<file path="src/rtl/lif_neuron_array.sv">
// rtl/lif_neuron_array.sv - array of leaky integrate-and-fire neurons with shared threshold
// Saturating membranes, per-channel refractory counters and a clamped aggregate spike counter.
module lif_neuron_array #(
  parameter int N_CH        = 2,
  parameter int W           = 8,
  parameter int LEAK_SHIFT  = 1,
  parameter int REFRAC      = 2,
  parameter int THRESH_INIT = 128,
  parameter int SEL_W       = 1
) (
  input  logic              clk,
  input  logic              rst_n,
  input  logic              step_en,
  input  logic [N_CH*W-1:0] current,
  input  logic              thr_we,
  input  logic [W-1:0]      thr_data,
  input  logic [SEL_W-1:0]  sel,
  output logic [N_CH-1:0]   spike_out,
  output logic [W-1:0]      state_out,
  output logic [7:0]        spike_cnt
);

  localparam int RW = (REFRAC > 0) ? $clog2(REFRAC + 1) : 1;

  logic [W-1:0]  mem      [N_CH];
  logic [RW-1:0] refr     [N_CH];
  logic [W-1:0]  thr;

  logic [W-1:0]  leaked   [N_CH];
  logic [W:0]    sum      [N_CH];
  logic [W-1:0]  sat      [N_CH];
  logic [W-1:0]  mem_nxt  [N_CH];
  logic [RW-1:0] refr_nxt [N_CH];
  logic [N_CH-1:0] spk_nxt;
  logic [3:0]    pop;
  logic [8:0]    cnt_sum;
  logic [7:0]    cnt_nxt;

  always_comb begin
    spk_nxt = '0;
    pop     = '0;
    for (int k = 0; k < N_CH; k++) begin
      leaked[k]   = mem[k] - (mem[k] >> LEAK_SHIFT);
      sum[k]      = {1'b0, leaked[k]} + {1'b0, current[k*W +: W]};
      sat[k]      = sum[k][W] ? {W{1'b1}} : sum[k][W-1:0];
      mem_nxt[k]  = sat[k];
      refr_nxt[k] = refr[k];
      if (refr[k] != '0) begin
        // Refractory: leak only, input ignored.
        mem_nxt[k]  = leaked[k];
        refr_nxt[k] = refr[k] - 1'b1;
      end else if (sat[k] >= thr) begin
        spk_nxt[k]  = 1'b1;
        mem_nxt[k]  = '0;
        refr_nxt[k] = RW'(REFRAC);
      end
      pop = pop + {3'b000, spk_nxt[k]};
    end
    cnt_sum = {1'b0, spike_cnt} + {5'b00000, pop};
    cnt_nxt = cnt_sum[8] ? 8'hFF : cnt_sum[7:0];
  end

  always_ff @(posedge clk or negedge rst_n) begin
    if (!rst_n) begin
      for (int k = 0; k < N_CH; k++) begin
        mem[k]  <= '0;
        refr[k] <= '0;
      end
      thr       <= W'(THRESH_INIT);
      spike_out <= '0;
      spike_cnt <= '0;
    end else begin
      if (step_en) begin
        for (int k = 0; k < N_CH; k++) begin
          mem[k]  <= mem_nxt[k];
          refr[k] <= refr_nxt[k];
        end
        spike_out <= spk_nxt;
        spike_cnt <= cnt_nxt;
      end else begin
        spike_out <= '0;
      end
      // Compare above used the old threshold; new value applies next edge.
      if (thr_we) thr <= thr_data;
    end
  end

  always_comb begin
    state_out = '0;
    for (int k = 0; k < N_CH; k++) begin
      if (SEL_W'(k) == sel) state_out = mem[k];
    end
  end

endmodule

</file>
<file path="config.mk">
export PLATFORM = ihp-sg13g2
export DESIGN_NAME = lif_neuron_array
export DESIGN_NICKNAME = d
export VERILOG_FILES = /design/src/rtl/lif_neuron_array.sv
export SDC_FILE = /design/constraint.sdc
export NUM_CORES = 1
export LEC_CHECK = 0
export BUFFER_PORTS_ARGS = -buffer_cell sg13g2_buf_2
export CORE_ASPECT_RATIO = 1.4
export CORE_MARGIN = 24
export CORE_UTILIZATION = 30
export CTS_BUF_LIST = sg13g2_buf_16
export DETAILED_ROUTE_END_ITERATION = 8
export PLACE_DENSITY_LB_ADDON = 0.25
export SYNTH_ARGS = -nofsm -noshare
export SYNTH_HDL_FRONTEND = slang
export SYNTH_SLANG_ARGS = --single-unit
export TNS_END_PERCENT = 5
</file>
<file path="constraint.sdc">
create_clock -name clk -period 3.78 [get_ports clk]
set_input_delay 0.756 -clock clk [delete_from_list [all_inputs] [get_ports clk]]
set_output_delay 0.756 -clock clk [all_outputs]
set_load 0.01 [all_outputs]
</file>
==> results of run 1 <==
[cells in the final DEF, fill, tap and decap left out, types with 20 or more instances in the layout]
cell type and n:
mux2_1 20, inv_1 37, o21ai_1 77, nand2_1 66
nand3_1 24, a21oi_1 36, buf_2 46, and2_1 23
a21o_1 22, nor2_1 54, dfrbpq_1 38, a221oi_1 25
nor3_1 23, buf_1 40, xnor2_1 28
[routing by layer]
metal | routed length [um] | up-vias | GRT usage
Metal2 | 10500 | 2149 | 0.167
Metal4 | 1190 | 6 | 0.00377
Metal3 | 6800 | 190 | 0.0716
Metal5 | 38 | - | 0
Metal1 | - | 2312 | -
[report_power, final]
group | switching, mW | internal, mW
Sequential | 0.117 | 0.738
Combinational | 0.804 | 0.536
Clock | 0.133 | 0.347
Total | 1.05 | 1.62
[layout make-up]
class	instances	area, um2
clock inverters	2	10.9
inverters	35	191
clock buffers	9	408
repair buffers	86	708
fillers	1727	16800
flip-flops and latches	38	1860
multi-input cells	496	5110
[stage by stage]
stage / hold slack [ps] / cells / power (mW) / instance area, um2 / setup slack, ps
floorplan: 280 / 632 / 1.87 / 7700 / 880
global placement: 305 / 655 / 2.17 / 7870 / 573
detailed placement: 308 / 655 / 2.19 / 7870 / 516
CTS: 313 / 666 / 2.68 / 8280 / 698
global route: 339 / 666 / 2.86 / 8280 / 397
finish: 309 / 666 / 2.68 / 8280 / 634
[flip-flops by register name, summed over array words and instances (netlist names)]
name,flops
mem,16
refr,4
spike_cnt,8
spike_out,2
thr,8
[cell families after synthesis]
group / share of synthesized area
AOI/OAI and AO/OA: 0.243
xor gates and xnor gates: 0.0678
buffers and inverters: 0.0954
DFF: 0.242
muxes: 0.0471
and+or+nand+nor: 0.305
[final timing paths]
path	startpoint	end	cells after the start
hold / removal	refr[2]	refr[2]	2
setup / recovery	current[0]	spike_cnt[3]	14
min in group asynchronous	rst_n	spike_cnt[4]	1
hold reg to reg	refr[2]	refr[2]	2
setup reg to reg	mem[0]	spike_cnt[3]	14
max in group asynchronous	rst_n	thr[0]	3
[critical path: cells and delay by family]
| family | cells | cell delay, ps |
|---|---|---|
| buffers and inverters | 1 | 60 |
| multiplexers | 1 | 170 |
| AO/OA/AOI/OAI | 7 | 1430 |
| AND/OR/NAND/NOR | 5 | 790 |
==> impl_metrics.toml, run 1 <==
[worst_setup_path]
cp.required_ps = 3830
critPathKind = "in -> reg"
worstSetupStartpointType = "input pin"
rrSetupSlack_ps = 770
worst-endpoint-arrival_ps = 3190
endpoint_kind = "flop"
path_cells = "buf_2, o21ai_1, a21oi_2, a221oi_1, nor4_2, and3_1, nor4_2, a221oi_1, o21ai_1, a21oi_1, nor3_2, nand3_1, a21oi_1, mux2_1"
cp_slowest_cell = "a221oi_1"
critPathMaxStageDelay_ps = 300
crit_fanout = 7

[cts]
post_cts_resized = 0
cts.hold.buffers_added = 0
clk_latency_ps = 160
h-tree-depth = 3
cts-buffers-inserted = 9
cts_tree = "done"
cts_sinks = 38
ctsRootBufferMaster = "buf_16"
cts_post_setup_buffers_inserted = 0
clkTransAtPathRegs_ps = 20
clockBufferDepth = 2

[floorplan]
coreArea_um2 = 25100
die_h_um = 238
io_pins = 47
dieArea_um2 = 43600
die_w_um = 183
start_util = 0.307
taps = 0
rows = 49

[synth]
yosys.cell_types.count = 32
ys_ff_latch = 38
syn-cell-area_um2 = 7700
ys.flop_type = "dfrbpq_1"
yosysSeqAreaShare = 0.242
synth.area.top_cells = "dfrbpq_1, o21ai_1, nand2_1"
synthesis.yosys.warnings = 1
synth_cells = 632
synth_common_cells = "o21ai_1, nand2_1, nor2_1, buf_1, dfrbpq_1"
yosysTopAreaCell = "dfrbpq_1"
netlist.area_leader.share = 0.242
avgSynthCellArea_um2 = 12.2
syn_nets = 661
yosysMostFrequentCell = "o21ai_1"

[place]
hpwl_mm = 15.4
portBuffers = 46
gp_congestion = 0.482

[timing]
max_slew.worst_pin.slew_ps = 333
drv_fanout = 0
slew_headroom = 0.867
fin_crit_sh = 0.832
setup_viol = 0
max_freq_ghz = 0.318
rsz0062_at_grt = "false"
final_hold_viol_count = 0
finClkSkew_ps = 4.30
tns_ps = 0
finalMaxSlewViolations = 0
post-route-min-period_ps = 3150

[routing]
drtIter0Drc = 388
final_antenna_net_count = 0
drcViolationCount = 0
vias_per_cell = 6.99
wl_per_cell_um = 27.7
drt_wl_total_mm = 18.5
num_vias = 4657
first_pass_iters = 5

[grt]
grt_pass1_wl_mm = 28.6
grt_max_degree = 9
grt_antenna_before_repair = 0
grt_pass1_vias = 4400
globalRouteTotalUtil = 0.0574
gr-total-overflow = 0

[power_and_ir_drop]
ir_drop_mv = 7.66
power_density_nw_per_um2 = 323
p_leak_nw = 1070

[finish]
fin_nets = 695
diodes = 0
drive_gt1_frac = 0.0931
syn_to_final_growth_pct = 7.56
finish.utilization = 0.330

[worst_hold_path]
worstHoldPathType = "reg -> reg"

[outcome]
outcome = "complete, no violations"

[job]
maxCapViolations = 0
(Power assumes the default switching activity.)
==> run 2: changes to the inputs <==
Settings changed: ABC_AREA set to 1.
Clock period 3.78 ns to 3.2 ns, I/O delays scaled along.
==> run 2 against run 1 <==
Sequential power increased by 8.7%. Die area decreased by 28%. Combinational power decreased by 4%. Global-route usage decreased by 0.94 points. Design area decreased by 29%. Critical path depth increased by 17. Core utilization increased by 3.6 points. Largest power group unchanged. Highest routed layer unchanged.
==> impl_metrics.toml, run 2 <==
[timing]
finClkSkew_ps = 4.98
slew_headroom = 0.860
setup_viol = 0
rsz0062_at_grt = "false"
drv_fanout = 0
fin_crit_sh = 0.901
finalMaxSlewViolations = 0
tns_ps = 0
final_hold_viol_count = 0
max_slew.worst_pin.slew_ps = 351
max_freq_ghz = 0.347
post-route-min-period_ps = 2880
timing.hold.ws_ps = 308

[finish]
drive_gt1_frac = 0.193
layout_commonest_cell = "nand2_1"
syn_to_final_growth_pct = 18.4
largestRegisters = "mem (16), spike_cnt (8), thr (8)"
largest-register = "mem"
fin_nets = 486
largest_reg_flops = 16
most-common-layout-cells = "nand2_1, inv_1, buf_2"
diodes = 0

[cts]
cts-buffers-inserted = 9
clkTransAtPathRegs_ps = 20
clockBufferDepth = 2
h-tree-depth = 3
cts_tree = "done"
post_cts_resized = 0
ctsRootBufferMaster = "buf_16"
clk_latency_ps = 160
cts_post_setup_buffers_inserted = 0
cts_sinks = 38
cts.hold.buffers_added = 0

[worst_setup_path]
critPathKind = "in -> reg"
critPathMaxStageDelay_ps = 180
crit_family = "simple AND/OR/NAND/NOR gates"
cp_common_cell = "nand2_2"
worst-endpoint-arrival_ps = 2920
crit_fanout = 7
endpoint_kind = "flop"
worstSetupStartpointType = "input pin"
cp.required_ps = 3240
cp_num_buf_inv = 3
cp_slowest_cell = "nand3_1"

[synth]
netlist.area_leader.share = 0.376
yosysMostFrequentCell = "nand2_1"
synthesis.yosys.warnings = 1
avgSynthCellArea_um2 = 12.7
syn_nets = 419
yosysTopAreaCell = "dfrbpq_1"
syn-cell-area_um2 = 4950
synth_cells = 390
ys.flop_type = "dfrbpq_1"
ys_ff_latch = 38
synth_common_cells = "nand2_1, inv_1, dfrbpq_1, nor2_1, xnor2_1"
synth.area.top_cells = "dfrbpq_1, nand2_1, xnor2_1"
yosys.cell_types.count = 21
yosysSeqAreaShare = 0.376

[floorplan]
die_h_um = 200
start_util = 0.309
coreArea_um2 = 16000
taps = 0
dieArea_um2 = 31300
io_pins = 47
rows = 39
die_w_um = 157

[grt]
grt_max_degree = 9
grt_pass1_vias = 2584
grt_antenna_before_repair = 0
grt_pass1_wl_mm = 16.3
gr-total-overflow = 0
globalRouteTotalUtil = 0.0479

[routing]
final_antenna_net_count = 0
drcViolationCount = 0
drt_wl_total_mm = 10.6
first_pass_iters = 4
vias_per_cell = 5.55
wl_per_cell_um = 23.1
num_vias = 2538
drtIter0Drc = 118

[place]
portBuffers = 46
gp_congestion = 0.481
hpwl_mm = 8.89

[worst_hold_path]
worstHoldPathType = "reg -> reg"

[job]
maxCapViolations = 0

[power_and_ir_drop]
ir_drop_mv = 11.2
p_leak_nw = 656
fin_total_pwr_mw = 2.78
power_density_nw_per_um2 = 475

[outcome]
outcome = "complete, no violations"
==> run 2: worst paths after layout <==
kind,from,end,slack [ps],cells past startpoint
max,current[0],spike_cnt[6],320,31
min,refr[1],refr[0],310,2
max reg2reg,mem[9],spike_cnt[6],450,27
min reg2reg,refr[1],refr[0],310,2
max in group asynchronous,rst_n,mem[8],1980,3
min in group asynchronous,rst_n,spike_cnt[3],720,1
==> run 2: cell type report <==
type	instances	area (um2)
Clock buffer	9	408
Clock inverter	2	10.9
Fill cell	1083	10100
Inverter	52	283
Multi-Input combinational cell	293	2750
Sequential cell	38	1860
Timing Repair Buffer	63	541
==> run 2: kinds of logic (layout without fill, tap and decap cells) <==
logic type             count (synthesis)  in the layout  synth area share
AO/OA/AOI/OAI                         72             72             0.141
flip-flops                            38             38             0.376
AND/OR/NAND/NOR                      184            184             0.307
buffers and inverters                 59            126            0.0675
XOR/XNOR                              37             37             0.109
==> run 2: metrics by stage <==
| stage | instance area, um2 | setup slack, ps | cells | utilization |
|---|---|---|---|---|
| 2_1_floorplan | 4950 | 597 | 390 | - |
| 3_3_place_gp | 5440 | 286 | 446 | 0.340 |
| 3_5_place_dp | 5440 | 157 | 446 | 0.340 |
| 4_1_cts | 5860 | 345 | 457 | 0.366 |
| 5_1_grt | 5860 | 24.9 | 457 | 0.366 |
| 6_report | 5860 | 317 | 457 | 0.366 |
==> run 2: routing by layer <==
metal / routed length, um / part of all wire / global-route usage / vias to the layer above
Metal4: 158 / 0.015 / 0 / 6
Metal3: 4270 / 0.40 / 0.0743 / 33
Metal5: 13 / 0.0012 / 0 / -
Metal2: 6120 / 0.58 / 0.123 / 1087
Metal1: - / - / - / 1412
==> run 2: power by group <==
part	switching [mW]	total (mW)	internal [mW]
sequential	0.0748	0.929	0.854
combinational	0.795	1.28	0.482
clock	0.162	0.573	0.410
total	1.03	2.78	1.75
==> run 2: worst reg2reg max path, stage delays in order (launching register included) <==
cell	delay, ps
dfrbpq_1	210
nand3_1	150
nand2b_1	140
nand2b_2	140
nor2_2	70
nand2_1	90
xnor2_1	150
xor2_1	200
nand2_2	80
nand3_1	50
nand2_2	100
buf_1	120
nand2_2	50
nor2_1	40
nor2_1	60
nand2_1	60
nand2_1	50
nand2_2	50
nand2_2	30
nand2_2	40
nand2_2	40
nand2_2	80
nor2_2	90
a21oi_2	60
nor2b_2	100
nand3_1	180
nor3_1	140
nor2b_1	60
==> run 3: changes to the inputs <==
Settings changed: PLACE_DENSITY set to 0.59, PLACE_DENSITY_LB_ADDON 0.25 to not set.
==> run 3 against run 2 <==
Design area is the same. Clock-buffer cell count unchanged. Cell count unchanged. Fmax is 0.55% higher. Sequential share of layout area did not move. Via count up 3.2%. Largest cell class unchanged. Sequential cell count is the same. Highest routed layer unchanged.
==> impl_metrics.toml, run 3 (synthesized netlist as in run 2, its figures left out) <==
[worst_setup_path]
rrSetupSlack_ps = 420
r2r_cells = 25
worst-endpoint-arrival_ps = 2910
worstSetupStartpointType = "input pin"
r2r-end = "spike_cnt[6]"
cp.required_ps = 3240
timing.rr.start = "mem[9]"
cp_slowest_cell = "nand3_1"
crit_fanout = 5
cp_common_cell = "nand2_2"
critPathKind = "in -> reg"
endpoint_kind = "flop"
critPathMaxStageDelay_ps = 170

[timing]
setup_viol = 0
post-route-min-period_ps = 2870
max_freq_ghz = 0.349
final_hold_viol_count = 0
finClkSkew_ps = 3.96
fin_crit_sh = 0.896
max_slew.worst_pin.slew_ps = 296
tns_ps = 0
finalMaxSlewViolations = 0
slew_headroom = 0.882
rsz0062_at_grt = "false"
drv_fanout = 0

[floorplan]
die_w_um = 157
die_h_um = 200
taps = 0
rows = 39
io_pins = 47
coreArea_um2 = 16000
start_util = 0.309
dieArea_um2 = 31300

[grt]
gr-total-overflow = 0
grt_antenna_before_repair = 0
grt_pass1_wl_mm = 16.6
globalRouteTotalUtil = 0.0483
grt_max_degree = 9
grt_pass1_vias = 2669

[power_and_ir_drop]
p_switching_mw = 1.04
power_frac_comb = 0.462
cell_internal_pwr_mw = 1.75
ir_drop_mv = 5.56
clkPwrFrac = 0.204
p_sw_frac = 0.374
power_density_nw_per_um2 = 477
p_leak_nw = 656
seq_power_share = 0.334

[routing]
wl_per_cell_um = 23.1
first_pass_iters = 4
final_antenna_net_count = 0
drtIter0Drc = 98
num_vias = 2620
drcViolationCount = 0
vias_per_cell = 5.73
drt_wl_total_mm = 10.6

[finish]
layout_commonest_cell = "nand2_1"
most-common-layout-cells = "nand2_1, inv_1, buf_2"
largest_reg_flops = 16
finish.utilization = 0.366
diodes = 0
fin_nets = 486
largest-register = "mem"
fill_cells = 1082
syn_to_final_growth_pct = 18.4
drive_gt1_frac = 0.193
fin_cells = 457
largestRegisters = "mem (16), spike_cnt (8), thr (8)"

[worst_hold_path]
worstHoldPathType = "reg -> reg"
holdPathEnd = "refr[0]"
worst_hold_startpoint = "refr[1]"
hold_path_depth = 2

[cts]
cts_sinks = 38
h-tree-depth = 3
cts-buffers-inserted = 9
ctsRootBufferMaster = "buf_16"
clockBufferDepth = 2
clkTransAtPathRegs_ps = 20
cts_tree = "done"
clk_latency_ps = 160
cts.hold.buffers_added = 0

[outcome]
outcome = "complete, no violations"

[place]
gp_congestion = 0.492
portBuffers = 46
hpwl_mm = 8.79
dp.cells = 445

[job]
maxCapViolations = 0
run 3: cell counts in the layout (fill, tap and decap cells not counted):
Identical to the previous run, type by type.
run 3: repair_timing:
item                                    4_1_cts  5_1_grt
endpoints found under the setup margin        0        1
resized for setup                             0        0
setup buffers                                 0        1
run 3: through the flow:
| step | hold WS [ps] | worst slack [ps] | instance area (um2) | total power, mW |
|---|---|---|---|---|
| floorplan | 281 | 597 | 4950 | 1.89 |
| global placement | 295 | 302 | 5430 | 2.21 |
| detailed placement | 302 | 170 | 5430 | 2.23 |
| CTS | 308 | 351 | 5850 | 2.81 |
| global route | 326 | 9.06 | 5860 | 3.02 |
| finish | 308 | 333 | 5860 | 2.79 |
run 3: layout make-up:
type,instances,area (um2),area share
Clock buffer,9,408,0.0697
Clock inverter,2,10.9,0.00186
Inverter,52,283,0.0483
Multi-Input combinational cell,293,2750,0.470
Sequential cell,38,1860,0.318
Timing Repair Buffer,63,541,0.0923
run 3: critical path: cells and delay by family:
kind / cells / cell delay, ps
and+or+nand+nor: 21 / 1570
AOI/OAI and AO/OA: 4 / 440
buffers and inverters: 4 / 270
run 3: how the worst max path moves through the flow:
stage / from / endpoint / slack, ps / cells past startpoint
6_report: current[0] / spike_cnt[6] / 330 / 29
5_1_grt: current[0] / spike_cnt[6] / 9 / 31
4_1_cts: current[0] / spike_cnt[6] / 350 / 29
3_5_place_dp: current[0] / spike_cnt[6] / 170 / 29
3_3_place_gp: current[0] / spike_cnt[6] / 300 / 31
2_1_floorplan: current[0] / spike_cnt[6] / 600 / 29
run 3: routing by layer:
| layer | GRT usage | wire [um] |
|---|---|---|
| Metal5 | 0 | 12 |
| Metal4 | 0 | 526 |
| Metal3 | 0.0726 | 4400 |
| Metal2 | 0.127 | 5630 |
run 3: power by group through the flow:
stage	registers [mW]	logic, mW	clock network, mW
after global routing	0.951	1.47	0.596
after floorplan	0.922	0.964	0
final	0.932	1.29	0.569
after CTS	0.935	1.30	0.577
after global placement	0.931	1.28	0
after detailed placement	0.938	1.29	0
